--- config.mk ---
export PLATFORM = asap7
export DESIGN_NAME = rle_pixel_decoder
export DESIGN_NICKNAME = d
export VERILOG_FILES = /design/src/rtl/rle_pixel_decoder.sv
export SDC_FILE = /design/constraint.sdc
export NUM_CORES = 1
export LEC_CHECK = 0
export BUFFER_PORTS_ARGS = -buffer_cell BUFx3_ASAP7_75t_R
export CAP_MARGIN = 20
export CORE_MARGIN = 0.5
export CORE_UTILIZATION = 50
export CORNER = TC
export DETAILED_ROUTE_END_ITERATION = 10
export GPL_ROUTABILITY_DRIVEN = 0
export PLACE_DENSITY = 0.7
export SYNTH_ARGS = -nofsm -noshare
export SYNTH_HDL_FRONTEND = slang
export SYNTH_SLANG_ARGS = --single-unit
--- constraint.sdc ---
# times in ps, capacitances in fF
create_clock -name clk -period 470 [get_ports clk]
set_input_delay 23.5 -clock clk [delete_from_list [all_inputs] [get_ports clk]]
set_output_delay 23.5 -clock clk [all_outputs]
set_load 0.5 [all_outputs]
--- src/rtl/rle_pixel_decoder.sv ---
// Run-length pixel decoder: a small prefetch FIFO feeds a run expander that emits one
// colour per active pixel, with in-band end-of-row / end-of-frame commands.
module rle_pixel_decoder #(
   parameter int  COLOUR_BITS = 6,
   parameter int  RUN_BITS    = 10,
   parameter int  FIFO_DEPTH  = 4,
   localparam int DATA_WIDTH  = COLOUR_BITS + RUN_BITS
) (
   input  logic                        clk,
   input  logic                        rst_n,
   input  logic [DATA_WIDTH-1:0]       in_data,
   input  logic                        in_valid,
   output logic                        in_ready,
   input  logic                        next_frame,
   input  logic                        next_row,
   input  logic                        pixel_en,
   output logic [COLOUR_BITS-1:0]      colour,
   output logic                        fetch_restart,
   output logic                        fetch_stop,
   output logic [$clog2(FIFO_DEPTH):0] fifo_level,
   output logic                        underflow,
   output logic                        desync
);

   localparam int PTR_BITS   = $clog2(FIFO_DEPTH);
   localparam int LEVEL_BITS = PTR_BITS + 1;

   localparam logic [PTR_BITS-1:0]    PTR_ONE    = PTR_BITS'(1);
   localparam logic [LEVEL_BITS-1:0]  LEVEL_ONE  = LEVEL_BITS'(1);
   localparam logic [LEVEL_BITS-1:0]  FULL_LEVEL = LEVEL_BITS'(FIFO_DEPTH);
   localparam logic [RUN_BITS-1:0]    REM_ONE    = RUN_BITS'(1);
   localparam logic [COLOUR_BITS-1:0] CMD_EOL    = '0;
   localparam logic [COLOUR_BITS-1:0] CMD_EOF    = COLOUR_BITS'(1);

   typedef enum logic [2:0] {
      IDLE,
      LOAD,
      RUN,
      EOL_WAIT,
      EOF_WAIT
   } state_t;

   logic [DATA_WIDTH-1:0]  mem [FIFO_DEPTH];
   logic [PTR_BITS-1:0]    rd_ptr;
   logic [PTR_BITS-1:0]    wr_ptr;
   logic [LEVEL_BITS-1:0]  count;
   logic                   fifo_empty;
   logic                   push;
   logic                   pop;
   logic                   flush;
   logic [DATA_WIDTH-1:0]  head;
   logic [RUN_BITS-1:0]    head_run;
   logic [COLOUR_BITS-1:0] head_col;

   state_t                 state_q, state_d;
   logic [RUN_BITS-1:0]    remaining_q, remaining_d;
   logic [COLOUR_BITS-1:0] colour_d;
   logic                   underflow_d, desync_d;
   logic                   restart_d, stop_d;
   logic                   load_head;

   assign in_ready   = (count < FULL_LEVEL);
   assign fifo_level = count;
   assign fifo_empty = (count == '0);
   assign flush      = next_frame;
   // A push coinciding with next_frame would land in a FIFO that is being flushed.
   assign push       = in_valid && in_ready && !next_frame;
   assign head       = mem[rd_ptr];
   assign head_run   = head[DATA_WIDTH-1:COLOUR_BITS];
   assign head_col   = head[COLOUR_BITS-1:0];

   // NOTE: the storage array has no reset; only pointers and count define what is valid.
   always_ff @(posedge clk) begin
      if (push) begin
         mem[wr_ptr] <= in_data;
      end
   end

   // NOTE: sequential state is assigned with <= so every register samples pre-edge values.
   always_ff @(posedge clk) begin
      if (!rst_n || flush) begin
         rd_ptr <= '0;
         wr_ptr <= '0;
         count  <= '0;
      end else begin
         if (push) begin
            wr_ptr <= wr_ptr + PTR_ONE;
         end
         if (pop) begin
            rd_ptr <= rd_ptr + PTR_ONE;
         end
         case ({push, pop})
            2'b10:   count <= count + LEVEL_ONE;
            2'b01:   count <= count - LEVEL_ONE;
            default: count <= count;
         endcase
      end
   end

   // NOTE: every always_comb output gets a default first so no path infers a latch.
   always_comb begin
      state_d     = state_q;
      colour_d    = colour;
      remaining_d = remaining_q;
      underflow_d = underflow;
      desync_d    = desync;
      restart_d   = 1'b0;
      stop_d      = 1'b0;
      load_head   = 1'b0;
      pop         = 1'b0;

      if (next_frame) begin
         state_d     = LOAD;
         colour_d    = '0;
         remaining_d = '0;
         underflow_d = 1'b0;
         desync_d    = 1'b0;
         restart_d   = 1'b1;
      end else begin
         if (next_row) begin
            if (state_q == EOL_WAIT) begin
               state_d = LOAD;
            end else if (state_q == LOAD || state_q == RUN) begin
               desync_d = 1'b1;
            end
         end

         case (state_q)
            LOAD: begin
               if (!fifo_empty) begin
                  load_head = 1'b1;
               end else if (pixel_en) begin
                  underflow_d = 1'b1;
               end
            end
            RUN: begin
               if (pixel_en) begin
                  if (remaining_q == REM_ONE) begin
                     // Last pixel of the run: chain straight into the next word if one is waiting.
                     if (!fifo_empty) begin
                        load_head = 1'b1;
                     end else begin
                        state_d = LOAD;
                     end
                  end else begin
                     remaining_d = remaining_q - REM_ONE;
                  end
               end
            end
            default: ;
         endcase

         if (load_head) begin
            pop = 1'b1;
            if (head_run != '0) begin
               colour_d    = head_col;
               remaining_d = head_run;
               state_d     = RUN;
            end else if (head_col == CMD_EOL) begin
               colour_d = '0;
               state_d  = EOL_WAIT;
            end else if (head_col == CMD_EOF) begin
               colour_d = '0;
               state_d  = EOF_WAIT;
               stop_d   = 1'b1;
            end else begin
               state_d = LOAD;
            end
         end
      end
   end

   always_ff @(posedge clk) begin
      if (!rst_n) begin
         state_q       <= IDLE;
         colour        <= '0;
         remaining_q   <= '0;
         underflow     <= 1'b0;
         desync        <= 1'b0;
         fetch_restart <= 1'b0;
         fetch_stop    <= 1'b0;
      end else begin
         state_q       <= state_d;
         colour        <= colour_d;
         remaining_q   <= remaining_d;
         underflow     <= underflow_d;
         desync        <= desync_d;
         fetch_restart <= restart_d;
         fetch_stop    <= stop_d;
      end
   end

endmodule
==> impl_metrics.csv, run 1 <==
group,metric,value,unit
setup_path,required,528,ps
power_and_ir_drop,swShare,25.2,%
timing,slew_violations,0,
final_layout,drive_gt1_share,41.3,%
clock_network,cts_buffer_depth,2,
final_layout,final_cells,681,
final_layout,fillers,718,
clock_network,post_cts_resized,0,
floorplan,die_h,12.8,microns
grt,m3_usage,18.8,%
power_and_ir_drop,ir_drop,0.00288,V
floorplan,die_w,12.8,microns
floorplan,start_util,51.1,%
setup_path,crit_fanout,34,
place,postPlaceCellArea,73.1,sq um
timing,finalHoldViolCount,0,
power_and_ir_drop,p_seq_share,51.7,%
logic_synthesis,ys_seq_area_share,40.1,%
grt,gr-total-overflow,0,
final_layout,post-route-util,57.3,%
grt,grt_usage,9.75,%
clock_network,clockRootBuffer,"BUFx4",
logic_synthesis,synth_comb_area_leader,"compound AO/OA/AOI/OAI gates",
min_path,hold_path_class,"primary input to register",
floorplan,rows,43,
min_path,min_to,"mem[3][9]",
final_layout,area_growth,12.2,%
clock_network,clkLatencyLatePin,66,ps
timing,period_share,88.6,%
power_and_ir_drop,p_leak,0.0745,uW
logic_synthesis,synth_warnings,1,
logic_synthesis,synthSimpleGateAreaFrac,24.2,%
detailed_routing,drc,0,
place,port_buffers,35,
logic_synthesis,synth.cell_area,69.8,sq um
setup_path,end_kind,"register",
power_and_ir_drop,pwr-share-comb,18.1,%
logic_synthesis,ys_types,32,
floorplan,ioPinCount,36,
timing,fin_setup_tns,0,ps
power_and_ir_drop,p_switching,144,uW
timing,worst_pin_slew,168,ps
final_layout,final_common_cell,"DFFHQNx1",
final_layout,diodes,0,
setup_path,startpoint_type,"register",
floorplan,core,137,sq um
clock_network,postCtsSetupRepairBufs,0,
setup_path,crit_arrival,475,ps
detailed_routing,dr_total_vias,4548,
setup_path,r2r_cells,8,
place,placed_cells,625,
clock_network,htreeDepth,3,
detailed_routing,drt-total-wl,1210,microns
timing,rsz0062_at_grt,"false",
final_layout,design_area,78.4,sq um
grt,grt_max_degree,35,
power_and_ir_drop,power,570,uW
clock_network,cts_tree,"done",
detailed_routing,routedWlPerCell,1.78,microns
timing,fmax,2400,MHz
place,dp.final_hpwl,834,microns
floorplan,dieArea,164,sq um
detailed_routing,drt-initial-drc-count,80,
grt,gr-usage-m4,2.03,%
clock_network,clk_pin_slew_worst_paths,28,ps
grt,busiest_layer,"M2",
clock_network,cts-buffers-inserted,9,
logic_synthesis,synth_compound_area_share,26.8,%
setup_path,critical_path_class,"register to register",
setup_path,r2r_setup_slack,53,ps
min_path,min_from,"in_data[9]",
logic_synthesis,synth_adder_area_share,0,%
clock_network,clock_sinks,96,
power_and_ir_drop,p_per_area,7270,nW/um^2
detailed_routing,drt_pass1_iterations,4,
detailed_routing,route.detailed.vias_per_inst,6.68,
detailed_routing,ant_nets,0,
grt,grt_pass1_wl,2040,microns
power_and_ir_drop,clkPwrFrac,30.2,%
logic_synthesis,syn-num-nets,551,
final_layout,layout_common_cells,"DFFHQNx1 (95), NAND2x1 (61), AO21x1 (55)",
logic_synthesis,synth_area_per_cell,0.132,sq um
logic_synthesis,synth-xor-area-share,2.30,%
grt,grtUsagem2,23.8,%
timing,min_period,417,ps
power_and_ir_drop,power.internal,426,uW
run,max_cap_violations,0,
timing,clock_skew,4.36,ps
timing,relSlewSlack,47.5,%
min_path,hold_depth,4,
logic_synthesis,postSynthCellCount,529,
final_layout,layout.nets,612,
grt,grt_pass1_vias,4331,
timing,finalSetupViolCount,0,
logic_synthesis,ys_ff_latch,96,
outcome,status,"finished clean",
setup_path,rr_endpoint,"state_q[0]",
==> Yosys cell counts <==
library cell	count	area, sq um
AND2x2	37	3.24
AND3x1	19	1.66
AND4x1	7	0.714
AND5x1	4	0.467
AO211x2	4	0.933
AO21x1	55	4.81
AO31x2	6	1.40
AO32x1	2	0.233
AOI211x1	1	0.175
AOI21x1	11	1.28
BUFx12f	1	0.262
BUFx2	21	1.53
BUFx3	6	0.525
BUFx4f	1	0.117
BUFx6f	3	0.437
DFFHQNx1	96	28.0
INVx1	39	1.71
INVx3	1	0.0729
NAND2x1	61	5.34
NAND3x1	1	0.160
NOR2x1	21	1.84
NOR3x1	3	0.481
OA211x2	27	3.15
OA21x2	42	4.29
OA31x2	3	0.656
OAI21x1	15	1.75
OR2x2	17	1.49
OR3x1	6	0.525
OR4x1	5	0.510
OR5x1	4	0.467
XNOR2x2	6	0.962
XOR2x2	4	0.642
==> power by group through the flow <==
stage | Combinational, uW | Clock [uW] | Sequential, uW
2_1_floorplan | 86.3 | 0 | 303
3_3_place_gp | 95.4 | 0 | 306
3_5_place_dp | 96.8 | 0 | 305
4_1_cts | 103 | 174 | 295
5_1_grt | 109 | 181 | 296
6_report | 103 | 172 | 295
==> layer usage <==
layer  vias up  wire length, microns
M7           -                     0
M6           0                     0
M5           0                    27
M4          30                    65
M3         176                   578
M2        2414                   538
M1        1928                     -
==> critical path, cell delays in order, from the launching register on <==
cell and delay, ps:
DFFHQNx2 121, INVx3 63, OAI21x1 18, AO21x1 25, OR5x1 53, BUFx3 36, OR4x1 46, AOI21x1 14
BUFx2 19
==> area by class of cell <==
class	count	area, sq um	area share, %
multi-input cells	361	37.2	47.4
repair buffers	82	6.59	8.41
inverters	40	1.78	2.27
clock inverters	1	0.102	0.130
well taps	86	2.51	3.20
clock buffers	15	2.20	2.81
flip-flops and latches	96	28.0	35.7
==> state kept, by name, indices dropped and copies added (netlist names), named ones only <==
name	count
mem	64
rd_ptr	2
desync	1
remaining_q	10
colour	6
state_q	3
wr_ptr	2
underflow	1
fetch_restart	1
fetch_stop	1
fifo_level	3
==> cells by family after synthesis <==
group | after synthesis
simple gates | 185
compound gates | 166
flops | 96
buf+inv | 72
xor+xnor | 10
==> repair_timing <==
action                                 in CTS  in global routing
hold buffers                               40                  0
setup endpoints to repair                   0                  0
endpoints found under the hold margin      72                  0
==> through the flow <==
stage	hold slack [ps]	setup slack (ps)
2_1_floorplan	25.8	128
3_3_place_gp	48.5	68.1
3_5_place_dp	48.8	64.0
4_1_cts	5.43	59.1
5_1_grt	2.49	40.9
6_report	8.08	53.4
==> how the worst max path moves through the flow <==
| stage | startpoint | to |
|---|---|---|
| CTS | register | state_q[0] |
| global route | register | state_q[0] |
| detailed placement | register | remaining_q[8] |
| floorplan | register | fetch_stop |
| global placement | register | remaining_q[8] |
| finish | register | state_q[0] |
Power figures use the tool's default switching activity.
==> inputs of run 2 (changes only) <==
- clock period: 470 -> 510 ps (I/O delays scaled with it)
==> run 2 against run 1 <==
Sequential power shrank 7.8%. Utilization about the same. Die area is the same. Cell area hardly changed. Sequential cell count unchanged. First-iteration DRC count shrank 18%.
==> impl_metrics.csv, run 2 (synthesis results as in run 1) <==
group,metric,value,unit
detailed_routing,ant_nets,0,
power_and_ir_drop,p_seq_share,52.1,%
power_and_ir_drop,ir_drop,0.00224,V
final_layout,fillers,724,
final_layout,regMostFlops,"mem",
power_and_ir_drop,power.internal,389,uW
clock_network,post_cts_resized,0,
timing,relSlewSlack,49.4,%
grt,grt_max_degree,34,
grt,grt_usage,9.58,%
final_layout,area_growth,12.2,%
clock_network,clock_sinks,96,
power_and_ir_drop,clkPwrFrac,29.7,%
clock_network,clockRootBuffer,"BUFx4",
grt,gr-total-overflow,0,
setup_path,required,564,ps
floorplan,start_util,51.1,%
final_layout,reg.largest.list,"mem (64), remaining_q (10), colour (6)",
floorplan,ioPinCount,36,
timing,worst_pin_slew,162,ps
timing,rsz0062_at_grt,"false",
final_layout,diodes,0,
setup_path,critical-path-top-delay-family,"compound AO/OA/AOI/OAI gates",
power_and_ir_drop,swShare,25.6,%
setup_path,crit_top_cell,"OAI21x1",
timing,finalSetupViolCount,0,
power_and_ir_drop,p_per_area,6670,nW/um^2
detailed_routing,drt-initial-drc-count,66,
power_and_ir_drop,power,522,uW
place,port_buffers,35,
clock_network,htreeDepth,3,
min_path,hold_path_class,"primary input to register",
timing,fin_setup_tns,0,ps
setup_path,crit_fanout,16,
place,dp.final_hpwl,842,microns
detailed_routing,route.detailed.vias_per_inst,6.82,
clock_network,cts_tree,"done",
clock_network,clkLatencyLatePin,68,ps
setup_path,startpoint_type,"register",
final_layout,layout_common_cells,"DFFHQNx1 (95), NAND2x1 (61), AO21x1 (55)",
detailed_routing,dr_total_vias,4636,
setup_path,critPathMaxStageDelay,79,ps
setup_path,crit_path_top_delay_cell,"DFFHQNx2",
detailed_routing,routedWlPerCell,1.79,microns
floorplan,dieArea,164,sq um
outcome,status,"finished clean",
floorplan,core,137,sq um
setup_path,cp_num_buf_inv,2,
timing,fmax,2490,MHz
timing,slew_violations,0,
timing,finalHoldViolCount,0,
setup_path,critical_path_class,"register to register",
setup_path,end_kind,"register",
grt,grt_pass1_vias,4329,
floorplan,die_w,12.8,microns
timing,min_period,402,ps
detailed_routing,drt_pass1_iterations,4,
clock_network,cts-buffers-inserted,9,
detailed_routing,drt-total-wl,1220,microns
clock_network,clk_pin_slew_worst_paths,30,ps
run,max_cap_violations,0,
setup_path,crit_arrival,455,ps
power_and_ir_drop,p_leak,0.0746,uW
detailed_routing,drc,0,
final_layout,largest_reg_flops,64,
timing,period_share,78.8,%
power_and_ir_drop,p_switching,134,uW
grt,grt_pass1_wl,2000,microns
floorplan,die_h,12.8,microns
setup_path,r2r_setup_slack,108,ps
final_layout,layout.nets,612,
floorplan,rows,43,
final_layout,final_common_cell,"DFFHQNx1",
clock_network,cts_buffer_depth,2,
timing,clock_skew,5.63,ps
power_and_ir_drop,pwr-share-comb,18.2,%
final_layout,drive_gt1_share,41.2,%
setup_path,cp_cell_sequence,"BUFx3, INVx3, OAI21x1, AO21x1, OR4x1, OAI21x1, AO32x1",
==> run 2: cell types whose count changed in the layout (fill, tap and decap cells not counted), sizes merged <==
cell and delta:
BUF -2, INV +1
==> run 2: power groups by stage <==
| stage | logic, uW | registers (uW) | clock network, uW |
|---|---|---|---|
| floorplan | 79.5 | 279 | 0 |
| global placement | 88.1 | 282 | 0 |
| detailed placement | 89.3 | 282 | 0 |
| CTS | 95.0 | 272 | 157 |
| global route | 100 | 274 | 164 |
| finish | 95.0 | 272 | 155 |
==> run 2: worst reg2reg max path, stage delays in order (launching register included) <==
cell and delay [ps]:
DFFHQNx2 79, BUFx3 41, INVx3 36, OAI21x1 17, AO21x1 27, OR4x1 71, OAI21x1 75, AO32x1 44
==> run 2: final timing paths <==
| path | start | endpoint | cells after the start |
|---|---|---|---|
| setup reg to reg | register | remaining_q[9] | 7 |
| hold / removal | in_data[6] | mem[3][6] | 4 |
| setup / recovery | register | remaining_q[9] | 7 |
| hold reg to reg | colour[5] | colour[5] | 2 |
==> run 2: through the flow <==
stage | cells | instance area, sq um | hold slack, ps | util (%) | setup WS, ps
after global routing | 680 | 78.3 | 3.75 | 57.3 | 93.0
after detailed placement | 625 | 73.2 | 50.7 | 53.6 | 109
after global placement | 625 | 73.2 | 50.7 | 53.6 | 113
final | 680 | 78.3 | 8.17 | 57.3 | 108
after floorplan | 529 | 69.8 | 27.8 | - | 168
after CTS | 680 | 78.3 | 6.41 | 57.3 | 108
==> run 2: routing by layer <==
| metal | wire, microns | share of wire [%] | track usage (%) |
|---|---|---|---|
| M4 | 75 | 6.2 | 2.15 |
| M5 | 26 | 2.1 | 3.07 |
| M6 | 0 | 0 | 0 |
| M7 | 0 | 0 | 0 |
| M2 | 530 | 44 | 22.9 |
| M3 | 582 | 48 | 18.6 |
==> run 2: layout make-up <==
cell class                 instances  area (sq um)  area share (%)
clock inverter                     2         0.175           0.223
timing repair buffer              82          6.65            8.49
multi-input combinational        361          37.2            47.5
sequential                        96          28.0            35.8
inverter                          40          1.78            2.27
clock buffer                      13          2.03            2.59
tap                               86          2.51            3.20
==> run 2: what timing repair did <==
action / CTS / global route
endpoints found under the hold margin: 71 / 0
setup buffers: 0 / 0
hold buffers: 40 / 0
==> inputs of run 3 (changes only) <==
- ABC_AREA: not set -> 1
- PLACE_DENSITY: 0.7 -> 0.73
- clock period: 510 -> 330 ps (I/O delays scaled with it)
==> run 3 against run 2 <==
Setup slack worse by 100 ps. Count of clock-buffer cells in the layout is 2 lower. Sequential power is 58% higher. Maximum frequency is 25% higher. Register-to-register slack worse by 100 ps. First-iteration DRC count is 14% lower. Clock power is 16% higher. Critical path depth is 3 higher. Area after synthesis is 2.9% lower. Cell area is 0.56% higher.
==> impl_metrics.csv, run 3 <==
group,metric,value,unit
detailed_routing,drc,0,
detailed_routing,routedWlPerCell,1.63,microns
logic_synthesis,ys_seq_area_share,41.3,%
logic_synthesis,synth_area_per_cell,0.129,sq um
setup_path,end_kind,"register",
logic_synthesis,yosysMostFrequentCell,"AO21x1",
clock_network,clkLatencyLatePin,66,ps
place,dp_slack,8.91,ps
power_and_ir_drop,p_per_area,9680,nW/um^2
power_and_ir_drop,power,763,uW
final_layout,area_growth,16.2,%
logic_synthesis,yosys.area.top_type,"DFFHQNx1",
timing,slew_violations,0,
floorplan,ioPinCount,36,
place,port_buffers,35,
final_layout,final-seq-area,28.0,sq um
timing,period_share,97.5,%
setup_path,startpoint_type,"register",
setup_path,crit_fanout,21,
final_layout,layout_common_cells,"AO21x1 (104), NOR2x1 (101), DFFHQNx1 (95)",
detailed_routing,dr_total_vias,4506,
final_layout,layout.nets,639,
final_layout,final_cells,705,
timing,worst_slack,8.13,ps
setup_path,crit_arrival,375,ps
timing,finalHoldViolCount,0,
timing,worst_pin_slew,134,ps
timing,clock_skew,5.22,ps
logic_synthesis,postSynthCellCount,527,
timing,fin_setup_tns,0,ps
run,max_cap_violations,0,
logic_synthesis,synth_warnings,1,
setup_path,required,383,ps
logic_synthesis,ys_ff_latch,96,
clock_network,cts-buffers-inserted,9,
timing,rsz0062_at_grt,"true",
logic_synthesis,synth.cell_area,67.8,sq um
floorplan,die_w,12.6,microns
final_layout,largest_reg_flops,64,
timing,fmax,3110,MHz
logic_synthesis,ys_types,30,
logic_synthesis,synthTopCellsByCount,"AO21x1 (104), NOR2x1 (101), DFFHQNx1 (96)",
final_layout,reg.largest.list,"mem (64), remaining_q (10), colour (6)",
logic_synthesis,syn-num-nets,549,
clock_network,clk_pin_slew_worst_paths,29,ps
floorplan,start_util,51.7,%
clock_network,cts_tree,"done",
clock_network,clock_sinks,96,
final_layout,diodes,0,
clock_network,clockRootBuffer,"BUFx4",
floorplan,dieArea,160,sq um
detailed_routing,drt-initial-drc-count,57,
place,dp.final_hpwl,787,microns
grt,grt_pass1_wl,1920,microns
detailed_routing,drt-total-wl,1150,microns
grt,grt_max_degree,34,
final_layout,final_common_cell,"AO21x1",
final_layout,multi_input_area,35.6,sq um
outcome,status,"finished clean",
clock_network,cts_buffer_depth,2,
grt,grt_pass1_vias,4320,
logic_synthesis,synth-async-reset-ratio,0,%
logic_synthesis,yosys_most_used_dff,"DFFHQNx1",
logic_synthesis,synth_top_area_share,41.3,%
place,placed_cells,644,
floorplan,rows,42,
final_layout,regMostFlops,"mem",
power_and_ir_drop,ir_drop,0.00376,V
grt,grt_usage,9.17,%
power_and_ir_drop,p_leak,0.0735,uW
grt,gr-total-overflow,0,
detailed_routing,route.detailed.vias_per_inst,6.39,
detailed_routing,ant_nets,0,
clock_network,htreeDepth,3,
detailed_routing,drt_pass1_iterations,4,
timing,min_period,322,ps
timing,finalSetupViolCount,0,
timing,relSlewSlack,58.1,%
floorplan,core,131,sq um
setup_path,critical_path_class,"register to register",
logic_synthesis,synthTopCellsByArea,"DFFHQNx1 (41%), AO21x1 (13%), NOR2x1 (13%), NAND2x1 (4.8%), AOI21x1 (3.6%)",
final_layout,drive_gt1_share,28.2,%
floorplan,die_h,12.6,microns
final_layout,fillers,717,
final_layout,post-route-util,60.1,%
min_path,hold_path_class,"primary input to register",
==> run 3: path summary, 6_finish.rpt <==
| kind | cells past startpoint | slack (ps) | from | end |
|---|---|---|---|---|
| min reg2reg | 2 | 67 | desync | desync |
| max | 10 | 8 | register | remaining_q[1] |
| max reg2reg | 10 | 8 | register | remaining_q[1] |
| min | 4 | 5 | in_data[6] | mem[1][6] |
==> run 3: timing repair <==
action                                 in CTS  in global routing
gates resized for setup                     0                  8
hold buffers                               39                  4
setup buffers                               0                  1
endpoints found under the hold margin      70                  5
setup endpoints to repair                   0                 14
==> run 3: where the power goes <==
| group | switching (uW) | leakage (uW) | total (uW) | internal (uW) |
|---|---|---|---|---|
| Clock | 115 | 0.00171 | 180 | 64.5 |
| Combinational | 67.9 | 0.0504 | 154 | 86.2 |
| Sequential | 27.5 | 0.0214 | 429 | 401 |
==> run 3: stage by stage <==
stage	hold slack, ps	cell area, sq um
floorplan	22.5	67.8
global placement	39.4	73.5
detailed placement	39.5	73.5
CTS	0.398	77.9
global route	1.03	78.7
finish	4.94	78.7
==> run 3: per-layer routing <==
| layer | GRT usage (%) | up-vias | routed length [microns] |
|---|---|---|---|
| M7 | 0 | - | 0 |
| M1 | - | 1914 | - |
| M5 | 2.94 | 0 | 27 |
| M4 | 1.74 | 34 | 64 |
| M2 | 21.5 | 2404 | 489 |
| M6 | 0 | 0 | 0 |
| M3 | 18.5 | 154 | 569 |
==> run 3: final cells by class <==
class / instances / share of cell area (%)
multi-input cells: 368 / 45.3
flip-flops and latches: 96 / 35.6
inverters: 38 / 2.30
well taps: 84 / 3.11
clock inverters: 4 / 0.463
repair buffers: 103 / 11.8
clock buffers: 11 / 1.41
repair inverters: 1 / 0.0926
==> run 3: critical path: stages (launching register included) <==
cell      delay, ps
DFFHQNx2         82
BUFx12f          30
AO21x1           22
AO21x1           23
NAND2x1          18
NOR2x1           17
NAND2x1          20
OAI21x1          17
BUFx10           35
AOI21x1          16
OA21x2           26
==> run 3: kinds of logic (layout without fill, tap and decap cells) <==
family / after synthesis / in the layout / synth area share (%)
buf+inv: 63 / 157 / 6.07
compound gates: 168 / 168 / 24.5
flops: 96 / 96 / 41.3
xor+xnor: 9 / 9 / 2.13
simple gates: 191 / 191 / 26.0
